### config.mk
export PLATFORM = asap7
export DESIGN_NAME = hazard_control
export DESIGN_NICKNAME = d
export VERILOG_FILES = /design/src/rtl/hazard_control.sv
export SDC_FILE = /design/constraint.sdc
export NUM_CORES = 1
export LEC_CHECK = 0
export BUFFER_PORTS_ARGS = -buffer_cell BUFx2_ASAP7_75t_R
export CORE_ASPECT_RATIO = 0.9
export CORE_MARGIN = 1.5
export CORE_UTILIZATION = 40
export CORNER = TC
export DETAILED_ROUTE_END_ITERATION = 10
export GPL_ROUTABILITY_DRIVEN = 0
export SYNTH_ARGS = -nofsm -noshare
export SYNTH_HDL_FRONTEND = slang
export SYNTH_SLANG_ARGS = --single-unit
### constraint.sdc
# times in ps, capacitances in fF
create_clock -name clk -period 320 [get_ports clk]
set_input_delay 80 -clock clk [delete_from_list [all_inputs] [get_ports clk]]
set_output_delay 80 -clock clk [all_outputs]
set_load 1 [all_outputs]
### src/rtl/hazard_control.sv
// hazard_control
//   Hazard unit for a five-stage in-order pipeline. It tracks register tags
//   for the EX, MEM and WB stages and uses them to resolve hazards:
//     - Selects forwarding sources for the EX operands.
//     - Detects load-use hazards and stalls for one cycle.
//     - Squashes younger work on a taken branch.
//     - Freezes the whole pipeline while data memory is busy.
//     - Counts stall cycles.
//
// Ports
//   clk, reset                     rising-edge clock, async active-high reset
//   id_rs, id_rt, id_dst           register indices of the instruction in ID
//   id_reg_write, id_mem_read      ID instruction writes the RF / is a load
//   id_valid                       ID holds a real instruction
//   branch_taken                   branch resolved taken in EX
//   mem_busy                       data memory not ready
//   fwd_a, fwd_b                   operand source: 00 RF, 10 EX/MEM, 01 MEM/WB
//   pc_write, ifid_write           PC and IF/ID load enables
//   idex_bubble, ifid_flush        NOP into ID/EX, squash IF/ID
//   freeze                         hold every pipeline register
//   stall_count                    saturating count of stall cycles
module hazard_control #(
  parameter int REG_BITS = 5,
  parameter int CNT_BITS = 16
) (
  input  logic                clk,
  input  logic                reset,
  input  logic [REG_BITS-1:0] id_rs,
  input  logic [REG_BITS-1:0] id_rt,
  input  logic [REG_BITS-1:0] id_dst,
  input  logic                id_reg_write,
  input  logic                id_mem_read,
  input  logic                id_valid,
  input  logic                branch_taken,
  input  logic                mem_busy,
  output logic [1:0]          fwd_a,
  output logic [1:0]          fwd_b,
  output logic                pc_write,
  output logic                ifid_write,
  output logic                idex_bubble,
  output logic                ifid_flush,
  output logic                freeze,
  output logic [CNT_BITS-1:0] stall_count
);

  typedef enum logic [0:0] {RUN = 1'b0, MEM_WAIT = 1'b1} state_t;

  state_t              state;
  logic [REG_BITS-1:0] ex_rs, ex_rt, ex_dst, mem_dst, wb_dst;
  logic                ex_rw, ex_mr, ex_v, mem_rw, mem_v, wb_rw, wb_v;
  logic                load_use, frozen, br_go, lu_stall;

  localparam logic [REG_BITS-1:0] REG_ZERO = {REG_BITS{1'b0}};
  localparam logic [CNT_BITS-1:0] CNT_MAX  = {CNT_BITS{1'b1}};
  localparam logic [CNT_BITS-1:0] CNT_ONE  = {{(CNT_BITS-1){1'b0}}, 1'b1};

  // Operand source select; EX/MEM beats MEM/WB, and r0 is never forwarded.
  function automatic logic [1:0] fwd_sel(
    input logic [REG_BITS-1:0] src,
    input logic                m_v, m_rw,
    input logic [REG_BITS-1:0] m_dst,
    input logic                w_v, w_rw,
    input logic [REG_BITS-1:0] w_dst
  );
    logic [1:0] sel;
    if (src == REG_ZERO)                         sel = 2'b00;
    else if (m_v && m_rw && (m_dst == src))      sel = 2'b10;
    else if (w_v && w_rw && (w_dst == src))      sel = 2'b01;
    else                                         sel = 2'b00;
    return sel;
  endfunction

  // Hazard detection and pipeline control, mem_busy > branch > load-use.
  always_comb begin
    load_use = ex_v && ex_mr && (ex_dst != REG_ZERO) &&
               ((ex_dst == id_rs) || (ex_dst == id_rt)) && id_valid;
    // MEM_WAIT is left on the first idle cycle, so in both states the
    // freeze follows mem_busy directly; reset overrides everything.
    case (state)
      RUN:      frozen = mem_busy && !reset;
      MEM_WAIT: frozen = mem_busy && !reset;
      default:  frozen = 1'b0;
    endcase
    br_go    = branch_taken && !frozen && !reset;
    lu_stall = load_use && !frozen && !br_go && !reset;

    fwd_a       = fwd_sel(ex_rs, mem_v, mem_rw, mem_dst, wb_v, wb_rw, wb_dst);
    fwd_b       = fwd_sel(ex_rt, mem_v, mem_rw, mem_dst, wb_v, wb_rw, wb_dst);
    freeze      = frozen;
    pc_write    = !(frozen || lu_stall);
    ifid_write  = !(frozen || lu_stall);
    idex_bubble = !frozen && (br_go || lu_stall);
    ifid_flush  = br_go;
  end

  // FSM, stage tags and stall counter.
  always_ff @(posedge clk or posedge reset) begin
    if (reset) begin
      state       <= RUN;
      ex_rs       <= REG_ZERO;
      ex_rt       <= REG_ZERO;
      ex_dst      <= REG_ZERO;
      ex_rw       <= 1'b0;
      ex_mr       <= 1'b0;
      ex_v        <= 1'b0;
      mem_dst     <= REG_ZERO;
      mem_rw      <= 1'b0;
      mem_v       <= 1'b0;
      wb_dst      <= REG_ZERO;
      wb_rw       <= 1'b0;
      wb_v        <= 1'b0;
      stall_count <= {CNT_BITS{1'b0}};
    end else begin
      case (state)
        RUN:      state <= mem_busy ? MEM_WAIT : RUN;
        MEM_WAIT: state <= mem_busy ? MEM_WAIT : RUN;
        default:  state <= RUN;
      endcase

      if ((frozen || lu_stall) && (stall_count != CNT_MAX))
        stall_count <= stall_count + CNT_ONE;

      if (!frozen) begin
        wb_dst  <= mem_dst;
        wb_rw   <= mem_rw;
        wb_v    <= mem_v;
        mem_dst <= ex_dst;
        mem_rw  <= ex_rw;
        mem_v   <= ex_v;
        ex_rs   <= id_rs;
        ex_rt   <= id_rt;
        ex_dst  <= id_dst;
        ex_rw   <= id_reg_write;
        ex_mr   <= id_mem_read;
        // A stalled or branch-squashed ID instruction enters EX as a bubble.
        ex_v    <= id_valid && !(load_use || br_go);
      end
    end
  end

endmodule

* Yosys cells after proc, flatten, opt, wreduce, memory -nomap -nowiden
Cells that the tools add are included.
** Cells by class
- Add/subtract/negate cells :: 1
- $mul :: 0
- Div/mod/pow operators :: 0
- Order comparisons :: 0
- Equal/unequal tests :: 7
- Shift operators :: 0
- Muxes and demuxes :: 6
- Bitwise operators :: 0
- Reductions and logical operators :: 31
** Operator list (number)
- $eq A5 B5 Y1 :: 6
- $logic_and A1 B1 Y1 :: 19
- $add A16 B1 Y16 const B :: 1
- $ne A16 B16 Y1 const B :: 1
- $logic_not A5 Y1 :: 2
- $mux W2 :: 4
- $logic_not A1 Y1 :: 5
- $reduce_bool A5 Y1 :: 1
- $logic_or A1 B1 Y1 :: 4
- $mux W1 :: 2
** Word-level totals
- Register bits :: 48
- Bits in latches :: 0
- Memory bits (writable) :: 0
- Bits in read-only memories :: 0
- Logic and storage cells :: 58
- Memories kept :: 0

* Logic depth before layout (Yosys ltp)
Gate-level depths: netlist of the first run.
- Depth in word-level cells :: 10
- Mapped depth :: 8
- Mapped depth without buffers :: 6

* Worst setup path before layout of the first run
Ideal clock, no wire load.
- Path type :: register to register
- Start :: reg stall_count[2]
- End :: reg stall_count[8]
- Arrival time :: 308.4 ps
- Slack :: -13.6 ps
- Stages on the path, launching flop included :: 9
- Cell sequence :: DFFASRHQNx1 -> OR4x1 -> OR4x1 -> BUFx2 -> NOR2x1 -> AO32x2 -> BUFx6f -> OR3x1 -> XNOR2x1
** Between the ends
- Cells in the longest elaborated chain, start to end :: 2
- Elaborated cells on any way between the ends :: 3
** RTL lines
- start, declared :: RTL line 43 : output logic [CNT_BITS-1:0] stall_count
- start signal, assigned :: RTL line 112 : stall_count <= {CNT_BITS{1'b0}};
- start signal, assigned :: RTL line 121 : stall_count <= stall_count + CNT_ONE;
- parallel branches: the longest is 2 deep, another holds $add A16 B1 Y16
Several ways; the timed one is not identified.
A chain may end at the register's enable or synchronous reset.

* Final worst setup path of the first run
- Start :: reg ex_dst[0]
- End :: out idex_bubble
** Between the ends
- Cells in the longest elaborated chain, start to end :: 9
- Elaborated cells on any way between the ends :: 12
** RTL lines
- start, declared :: RTL line 49 : logic [REG_BITS-1:0] ex_rs, ex_rt, ex_dst, mem_dst, wb_dst;
- start signal, assigned :: RTL line 132 : ex_dst <= id_dst;
- $eq A5 B5 Y1 / $reduce_bool A5 Y1 (equally long branches) :: RTL line 76, 75
- $logic_or A1 B1 Y1 / $logic_and A1 B1 Y1 (equally long branches) :: RTL line 76, 75
- $logic_and A1 B1 Y1 (*) :: RTL line 75 : load_use = ex_v && ex_mr && (ex_dst != REG_ZERO) &&
- $logic_and A1 B1 Y1 (*) :: RTL line 76 : ((ex_dst == id_rs) || (ex_dst == id_rt)) && id_valid;
- $logic_and A1 B1 Y1 (*) (3 in series) :: RTL line 85 : lu_stall = load_use && !frozen && !br_go && !reset;
- $logic_or A1 B1 Y1 (*) :: RTL line 92 : idex_bubble = !frozen && (br_go || lu_stall);
- $logic_and A1 B1 Y1 (*) :: RTL line 92
- end, declared :: RTL line 40 : output logic idex_bubble,
Mark *: on every way between the ends. The rest lies on a longest branch, timed or not.

==> results of run 1 <==
[repair_timing]
item | CTS | global route
pin swaps | 29 | 8
gates resized for setup | 11 | 2
setup endpoints to repair | 21 | 21
gates cloned | 1 | 0
setup buffers | 5 | 4
endpoints found under the hold margin | 0 | 0
[layer usage]
layer / share of wire / routed length (um)
M2: 0.42 / 329
M4: 0.073 / 57
M3: 0.46 / 364
M7: 0 / 0
M5: 0.041 / 32
M6: 0 / 0
[layout make-up]
class | instances | area, um2 | area share
Tap cell | 66 | 1.925 | 0.03808
Sequential cell | 48 | 18.20 | 0.3601
Tie cell | 48 | 2.100 | 0.04155
Clock buffer | 5 | 0.3645 | 0.007213
Inverter | 22 | 0.9769 | 0.01933
Timing Repair Buffer | 98 | 8.296 | 0.1642
Multi-Input combinational cell | 163 | 18.46 | 0.3653
Clock inverter | 3 | 0.2187 | 0.004328
[power breakdown]
part | total, uW | switching, uW | internal (uW)
Clock | 79.9 | 59.8 | 20.1
Sequential | 207 | 25.1 | 182
Combinational | 175 | 74.8 | 100
Total | 463 | 160 | 303
[per-stage QoR]
| step | instances | setup TNS (ps) | worst slack (ps) |
|---|---|---|---|
| 3_3_place_gp | 435 | -454.8 | -35.43 |
| 6_report | 453 | -842.6 | -70.44 |
| 3_5_place_dp | 435 | -496.6 | -39.88 |
| 5_1_grt | 453 | -1007 | -81.36 |
| 4_1_cts | 449 | -874.6 | -72.80 |
| 2_1_floorplan | 290 | -46.24 | -10.20 |
[cell families after synthesis]
group / Yosys count / share of synthesized area
XOR/XNOR: 38 / 0.1611
AND/OR/NAND/NOR: 78 / 0.1893
AO/OA/AOI/OAI: 46 / 0.1269
flip-flops: 48 / 0.4754
other: 1 / 0.001143
buffers and inverters: 32 / 0.04610
[synth_stat cells, types with 2 or more instances]
cell	instances	area, um2
DFFASRHQNx1	48	18.20
NOR2x1	23	2.012
INVx1	22	0.9623
XNOR2x2	22	3.528
AO21x1	19	1.662
AND3x1	14	1.225
AOI21x1	14	1.633
OR4x1	12	1.225
XOR2x2	11	1.764
BUFx2	9	0.6561
OR3x1	9	0.7873
AND2x2	5	0.4374
XNOR2x1	5	0.8748
AND5x1	4	0.4666
OA21x2	4	0.4082
OAI21x1	4	0.4666
OR5x1	4	0.4666
NAND2x1	3	0.2624
OR2x2	3	0.2624
OA211x2	2	0.2333
[registers in the layout, indices dropped and copies added (netlist names)]
name,count
stall_count,16
ex_dst,5
ex_rs,5
ex_rt,5
mem_dst,5
wb_dst,5
ex_mr,1
ex_rw,1
ex_v,1
mem_rw,1
mem_v,1
wb_rw,1
wb_v,1
[path summary, 6_finish.rpt]
kind | from | end | slack, ps
max in group asynchronous | reset | stall_count[6]$_DFFE_PP0P_ | 215
min in group asynchronous | reset | stall_count[5]$_DFFE_PP0P_ | 62
max | ex_dst[0]$_DFFE_PP0N_ | idex_bubble | -70
max reg2reg | ex_dst[0]$_DFFE_PP0N_ | stall_count[12]$_DFFE_PP0P_ | -39
min reg2reg | stall_count[15]$_DFFE_PP0P_ | stall_count[15]$_DFFE_PP0P_ | 53
min | id_dst[0] | ex_dst[0]$_DFFE_PP0N_ | 34
==> results.py, run 1 <==
metrics = {
    "sta": {
        "fin_crit_ps": 390.4,
        "worst_pin_slew_ps": 101.6,
        "rsz0062_at_grt": "true",
        "hold_viol": 0,
        "setup_viol_count_final": 21,
        "setup_ws_ps": -70.44,
        "drv_slew": 0,
        "skew_ps": 5.773,
        "hold_slack_ps": 33.89,
        "maxSlewHeadroom": 0.6824,
        "fmax_mhz": 2561,
        "fin_crit_sh": 1.220,
    },
    "grt": {
        "grt_pass1_vias": 2457,
        "grt_remaining_overflow": 0,
        "grt.m4_usage": 0.01778,
        "grt_max_degree": 62,
        "use_m2": 0.1450,
        "grtUsageTotal": 0.05926,
        "grt_pass1_wl_mm": 1.275,
        "gr-usage-m3": 0.1085,
        "grt_busiest_layer": "M2",
    },
    "yosys": {
        "syn-instance-count": 243,
        "yosysWarnings": 1,
        "synth_cell_type_count": 26,
        "ys_seq_elements": 48,
        "synth.cell_area_um2": 38.27,
        "synth_area_per_cell_um2": 0.1575,
        "synthArstFlopShare": 1.000,
        "synthFlopType": "DFFASRHQNx1",
        "yosysSeqAreaShare": 0.4754,
    },
    "place": {
        "placed_area_um2": 48.70,
        "io_buffers": 46,
        "dp_hpwl_um": 582.9,
    },
    "clock_network": {
        "cts_hold_buf": 0,
        "clkTransAtPathRegs_ps": 43,
        "cts_buffers": 5,
        "tritoncts": "built",
        "h-tree-depth": 2,
        "cts_sinks": 48,
        "clkLatencyLatePin_ps": 58,
        "cts_root_buf": "BUFx2",
        "clk_path_buf_depth": 2,
    },
    "final_layout": {
        "final_util": 0.5528,
        "nets": 408,
        "final_cell_mix": "BUFx3 (54), DFFASRHQNx1 (48), TIEHIx1 (48), BUFx2 (44), NOR2x1 (23)",
        "final_cell_area_um2": 50.53,
        "fillers": 526,
        "mostFrequentLayoutCell": "BUFx3",
        "drive_gt1_frac": 0.4031,
        "antenna_cells": 0,
        "syn_to_final_growth_pct": 32.04,
    },
    "die": {
        "coreArea_um2": 91.42,
        "die_w_um": 13.31,
        "dieArea_um2": 163.4,
        "row_count": 33,
        "ios": 47,
        "chipHeight_um": 12.28,
        "initial_core_util": 0.4187,
    },
    "run_status": {
        "violations": "setup timing",
        "status": "finished, violations left",
    },
    "route": {
        "vias": 2696,
        "ant_nets": 0,
        "drt-initial-drc-count": 94,
        "drc": 0,
        "drt_wl_total_um": 784,
        "dr.pass1.iters": 3,
        "wl_per_cell_um": 1.731,
        "routed_via_density": 5.951,
    },
    "min_path": {
        "hold_class": "in -> reg",
        "hold_path_depth": 2,
    },
    "worst_setup_path": {
        "reg2reg_depth": 7,
        "required_ps": 240,
        "endpoint_kind": "output port",
        "cp_max_fo": 5,
        "cp.arrival_ps": 310,
        "startpoint_type": "flip-flop",
        "crit_type": "reg -> out",
        "path_delay_family": "flip-flops",
        "slowest_delay_ps": 85,
        "crit_buf_inv": 2,
        "worstSetupPathDepth": 6,
        "crit_slowest_cell": "DFFASRHQNx1",
        "path_cells": "XNOR2x2 -> OR5x1 -> AO21x1 -> INVx1 -> OA21x2 -> BUFx3",
    },
    "power": {
        "peakVddDrop_v": 0.002816,
        "cellPowerDensity_nw_per_um2": 9155,
        "power_leakage_uw": 0.03472,
        "p_total_uw": 462.6,
    },
    "run": {
        "cap_violations": 0,
    },
}
(Power assumes the default switching activity.)
==> run 2: changes to the inputs <==
--- a/config.mk
+++ b/config.mk
@@ -7,7 +7,6 @@
 export LEC_CHECK = 0
 export BUFFER_PORTS_ARGS = -buffer_cell BUFx2_ASAP7_75t_R
 export CORE_ASPECT_RATIO = 0.9
-export CORE_MARGIN = 1.5
 export CORE_UTILIZATION = 40
 export CORNER = TC
 export DETAILED_ROUTE_END_ITERATION = 10
==> run 2 against run 1 <==
Largest cell class unchanged. Setup slack worse by 2.2 ps. Critical path type unchanged. Utilization decreased by 1.5 points. Total power up 3.5%. The run still ends with setup timing unresolved.
==> results.py, run 2 (synthesized netlist as in run 1, its figures left out) <==
metrics = {
    "run_status": {
        "status": "finished, violations left",
        "violations": "setup timing",
    },
    "clock_network": {
        "cts_root_buf": "BUFx2",
        "clkTransAtPathRegs_ps": 46,
        "tritoncts": "built",
        "cts_sinks": 48,
        "clkLatencyLatePin_ps": 58,
        "clk_path_buf_depth": 2,
        "cts_buffers": 5,
        "cts_hold_buf": 0,
        "h-tree-depth": 2,
    },
    "grt": {
        "grt_busiest_layer": "M2",
        "use_m2": 0.1636,
        "grt_pass1_wl_mm": 1.250,
        "grtUsageTotal": 0.06943,
        "grt_pass1_vias": 2613,
        "grt_max_degree": 62,
        "grt.m4_usage": 0.01944,
        "grt_remaining_overflow": 0,
        "gr-usage-m3": 0.1354,
    },
    "final_layout": {
        "final_util": 0.5378,
        "antenna_cells": 0,
        "largest_reg_flops": 16,
        "syn_to_final_growth_pct": 32.34,
        "final_cell_area_um2": 50.65,
        "regMostFlops": "stall_count",
        "final_cell_mix": "BUFx3 (52), DFFASRHQNx1 (48), TIEHIx1 (48), BUFx2 (44), NOR2x1 (23)",
        "nets": 406,
        "drive_gt1_frac": 0.4052,
        "mostFrequentLayoutCell": "BUFx3",
        "final_cells": 453,
    },
    "route": {
        "drt_wl_total_um": 757,
        "vias": 2792,
        "drc": 0,
        "dr.pass1.iters": 2,
        "drt-initial-drc-count": 65,
        "ant_nets": 0,
        "routed_via_density": 6.163,
        "wl_per_cell_um": 1.671,
    },
    "place": {
        "dp_hpwl_um": 554.8,
        "dp.cells": 434,
        "io_buffers": 46,
        "placed_area_um2": 48.49,
    },
    "worst_setup_path": {
        "reg2reg_depth": 7,
        "regToRegSetupSlack_ps": -42,
        "endpoint_kind": "output port",
        "cp_max_fo": 3,
        "required_ps": 240,
        "rr_endpoint": "stall_count[11]$_DFFE_PP0P_",
        "crit_type": "reg -> out",
        "worstSetupStartpoint": "mem_dst[1]$_DFFE_PP0N_",
        "timing.rr.start": "ex_dst[4]$_DFFE_PP0N_",
        "cp.arrival_ps": 313,
        "cp-endpoint": "fwd_b[0]",
        "startpoint_type": "flip-flop",
    },
    "power": {
        "power_leakage_uw": 0.03479,
        "cellPowerDensity_nw_per_um2": 9449,
        "peakVddDrop_v": 0.003538,
    },
    "sta": {
        "maxSlewHeadroom": 0.6464,
        "hold_slack_ps": 35.14,
        "fin_crit_ps": 392.7,
        "rsz0062_at_grt": "true",
        "hold_viol": 0,
        "fmax_mhz": 2547,
        "drv_slew": 0,
        "worst_pin_slew_ps": 113.2,
        "setup_ws_ps": -72.67,
        "skew_ps": 6.720,
        "setup_viol_count_final": 21,
        "fin_crit_sh": 1.227,
    },
    "die": {
        "ios": 47,
        "chipHeight_um": 11.28,
        "die_w_um": 12.31,
        "dieArea_um2": 138.8,
        "row_count": 34,
        "initial_core_util": 0.4064,
        "coreArea_um2": 94.19,
    },
    "min_path": {
        "hold_class": "in -> reg",
    },
    "run": {
        "cap_violations": 0,
    },
}
==> run 2: changes by cell type in the layout (fill, tap and decap cells not counted) <==
cell and change:
BUFx3 -2, BUFx8 +2, INVx3 -2, AO32x1 -1, AO32x2 +1, INVx1 -1, INVx2 +1
==> run 2: critical path, cell delays in order (launching register included) <==
cell and delay (ps):
DFFASRHQNx1 77, BUFx3 29, XOR2x2 26, OR4x1 34, OR4x1 44, AND5x1 26
BUFx3 18
==> run 2: timing repair <==
item	4_1_cts	5_1_grt
cloned	1	0
pin swaps	19	16
setup buffers	6	4
setup endpoints to repair	21	21
gates resized for setup	13	1
==> run 2: per-stage QoR <==
stage	power, uW	setup slack [ps]	setup TNS, ps
final	478.6	-72.67	-883.4
after global routing	497.0	-82.17	-1035
after CTS	479.6	-73.94	-646.1
after detailed placement	382.9	-41.86	-530.7
after global placement	381.1	-37.96	-486.5
after floorplan	323.2	-10.20	-46.24
==> run 2: worst min-delay path by stage <==
stage | cells after the start | to | start | slack [ps]
final | 2 | ex_rw$_DFFE_PP0N_ | id_reg_write | 35
after global routing | 2 | ex_rt[2]$_DFFE_PP0N_ | id_rt[2] | 32
after CTS | 2 | ex_rw$_DFFE_PP0N_ | id_reg_write | 35
after detailed placement | 1 | stall_count[15]$_DFFE_PP0P_ | stall_count[15]$_DFFE_PP0P_ | 56
after global placement | 1 | stall_count[15]$_DFFE_PP0P_ | stall_count[15]$_DFFE_PP0P_ | 56
after floorplan | 1 | stall_count[15]$_DFFE_PP0P_ | stall_count[15]$_DFFE_PP0P_ | 54
==> run 2: layer usage <==
metal / part of all wire / vias up / routed length, um
M6: 0 / 0 / 0
M2: 0.40 / 1567 / 303
M1: - / 1051 / -
M4: 0.070 / 34 / 53
M3: 0.49 / 140 / 368
M5: 0.041 / 0 / 31
M7: 0 / - / 0
==> run 2: final cells by class <==
class,count,area [um2]
fillers,539,43.54
multi-input cells,163,18.47
flip-flops and latches,48,18.20
repair buffers,96,8.121
tie cells,48,2.100
well taps,68,1.983
inverters,22,0.9914
clock buffers,7,0.7144
clock inverters,1,0.07290
==> run 2: report_power, final <==
| part | internal, uW | switching (uW) | leakage [uW] |
|---|---|---|---|
| Clock | 38.2 | 57.5 | 0.000895 |
| Combinational | 100 | 75.1 | 0.0254 |
| Sequential | 182 | 25.2 | 0.00853 |
==> run 3: changes to the inputs <==
--- a/config.mk
+++ b/config.mk
@@ -11,6 +11,7 @@
 export CORNER = TC
 export DETAILED_ROUTE_END_ITERATION = 10
 export GPL_ROUTABILITY_DRIVEN = 0
+export SETUP_SLACK_MARGIN = 20.0
 export SYNTH_ARGS = -nofsm -noshare
 export SYNTH_HDL_FRONTEND = slang
 export SYNTH_SLANG_ARGS = --single-unit
==> constraint.sdc (replaced) <==
# times in ps, capacitances in fF
create_clock -name clk -period 390 [get_ports clk]
set_input_delay 19.5 -clock clk [delete_from_list [all_inputs] [get_ports clk]]
set_output_delay 19.5 -clock clk [all_outputs]
set_load 1 [all_outputs]
==> run 3 against run 2 <==
The run now ends clean. Routed wire length is 1.8% lower. Register-to-register slack better by 70 ps. Utilization is 2.0 points lower. Sequential power is 14% lower. Largest cell class unchanged.
==> results.py, run 3 (synthesized netlist as in run 1, its figures left out) <==
metrics = {
    "sta": {
        "tns_ps": 0,
        "skew_ps": 6.428,
        "rsz0062_at_grt": "false",
        "maxSlewHeadroom": 0.4698,
        "fin_crit_ps": 361.3,
        "setup_ws_ps": 28.72,
        "fin_crit_sh": 0.9264,
        "fmax_mhz": 2768,
        "setup_viol_count_final": 0,
        "drv_slew": 0,
        "worst_pin_slew_ps": 169.7,
        "hold_viol": 0,
        "hold_slack_ps": 7.177,
    },
    "die": {
        "chipHeight_um": 11.28,
        "row_count": 34,
        "dieArea_um2": 138.8,
        "initial_core_util": 0.4064,
        "coreArea_um2": 94.19,
        "ios": 47,
        "die_w_um": 12.31,
    },
    "clock_network": {
        "cts_buffers": 5,
        "clkTransAtPathRegs_ps": 45,
        "clkLatencyLatePin_ps": 58,
        "clk_path_buf_depth": 2,
        "tritoncts": "built",
        "cts_sinks": 48,
        "h-tree-depth": 2,
        "cts_root_buf": "BUFx2",
        "cts_resized": 0,
    },
    "run_status": {
        "status": "finished, final reports clean",
    },
    "worst_setup_path": {
        "cp-endpoint": "stall_count[12]$_DFFE_PP0P_",
        "rr_endpoint": "stall_count[12]$_DFFE_PP0P_",
        "slowest_delay_ps": 87,
        "cp_max_fo": 15,
        "worstSetupStartpoint": "ex_dst[3]$_DFFE_PP0N_",
        "crit_slowest_cell": "DFFASRHQNx1",
        "crit_top_cell": "OR5x1",
        "cp.arrival_ps": 401,
        "required_ps": 430,
        "timing.rr.start": "ex_dst[3]$_DFFE_PP0N_",
        "startpoint_type": "flip-flop",
        "crit_type": "reg -> reg",
        "path_cells": "XNOR2x2 -> OR5x1 -> AO21x1 -> AO32x2 -> OR5x1 -> XNOR2x1",
        "reg2reg_depth": 6,
        "regToRegSetupSlack_ps": 29,
        "endpoint_kind": "flip-flop",
    },
    "final_layout": {
        "final_cell_mix": "BUFx2 (87), DFFASRHQNx1 (48), TIEHIx1 (48), NOR2x1 (23), XNOR2x2 (22)",
        "final_util": 0.5181,
        "largest_reg_flops": 16,
        "regArea_um2": 18.20,
        "regMostFlops": "stall_count",
        "antenna_cells": 0,
        "syn_to_final_growth_pct": 27.50,
        "fillers": 532,
        "multi_input_area_um2": 18.27,
        "drive_gt1_frac": 0.3856,
        "mostFrequentLayoutCell": "BUFx2",
        "nets": 397,
    },
    "grt": {
        "grt_max_degree": 62,
        "grtUsageTotal": 0.06798,
        "grt_pass1_vias": 2534,
        "grt_remaining_overflow": 0,
        "grt_pass1_wl_mm": 1.210,
    },
    "place": {
        "io_buffers": 46,
        "dp_hpwl_um": 525.1,
        "pre_cts_slack_ps": 32.05,
    },
    "route": {
        "drt_wl_total_um": 743,
        "drt-initial-drc-count": 65,
        "wl_per_cell_um": 1.673,
        "dr.pass1.iters": 2,
        "ant_nets": 0,
        "routed_via_density": 6.054,
        "drc": 0,
        "vias": 2688,
    },
    "power": {
        "power_leakage_uw": 0.03103,
        "p_total_uw": 369.9,
        "cellPowerDensity_nw_per_um2": 7580,
        "peakVddDrop_v": 0.002447,
    },
    "run": {
        "cap_violations": 0,
    },
    "min_path": {
        "hold_class": "in -> reg",
    },
}
run 3: cell count changes in the layout (fill, tap and decap cells not counted), sizes merged:
cell / delta
AO32: -1
BUF: -9
INV: +1
run 3: where the power goes:
part           internal, uW  leakage (uW)  switching [uW]
sequential              150       0.00853            28.8
clock                  24.3      0.000784            48.8
combinational          68.5        0.0217            49.7
total                   243        0.0310             127
run 3: cell type report:
cell class	count	share of cell area
Inverter	22	0.02002
Clock inverter	2	0.003585
Multi-Input combinational cell	162	0.3744
Clock buffer	6	0.01105
Timing Repair Buffer	88	0.1344
Sequential cell	48	0.3729
Tap cell	68	0.04063
Tie cell	48	0.04302
run 3: worst min path at each step:
stage / start / cells past startpoint / to
floorplan: id_dst[0] / 1 / ex_dst[0]$_DFFE_PP0N_
global placement: id_dst[1] / 2 / ex_dst[1]$_DFFE_PP0N_
detailed placement: id_dst[1] / 2 / ex_dst[1]$_DFFE_PP0N_
CTS: branch_taken / 4 / ex_v$_DFFE_PP0N_
global route: id_reg_write / 4 / ex_rw$_DFFE_PP0N_
finish: id_dst[1] / 4 / ex_dst[1]$_DFFE_PP0N_
run 3: worst max-delay path, delay by kind of cell (launching register included):
| kind | cells | cell delay [ps] |
|---|---|---|
| DFF | 1 | 87 |
| xor gates and xnor gates | 2 | 59 |
| and+or+nand+nor | 2 | 107 |
| AOI/OAI and AO/OA | 2 | 87 |
run 3: routing by layer:
| layer | wire, um | vias up | track usage | part of all wire |
|---|---|---|---|---|
| M1 | - | 1026 | - | - |
| M2 | 300 | 1519 | 0.1565 | 0.40 |
| M3 | 358 | 109 | 0.1331 | 0.48 |
| M4 | 47 | 34 | 0.01915 | 0.063 |
| M5 | 36 | 0 | 0.02445 | 0.048 |
| M6 | 0 | 0 | 0 | 0 |
| M7 | 0 | - | 0 | 0 |
run 3: timing repair:
action                                  in CTS  in global routing
setup buffers                                0                  3
hold buffers                                35                  1
hold endpoints to repair                    18                  1
endpoints found under the setup margin       0                  5
run 3: metrics by stage:
step	cells	cell area, um2
floorplan	290	40.33
finish	444	48.80
global route	444	48.80
CTS	440	48.46
detailed placement	397	45.20
global placement	397	45.20
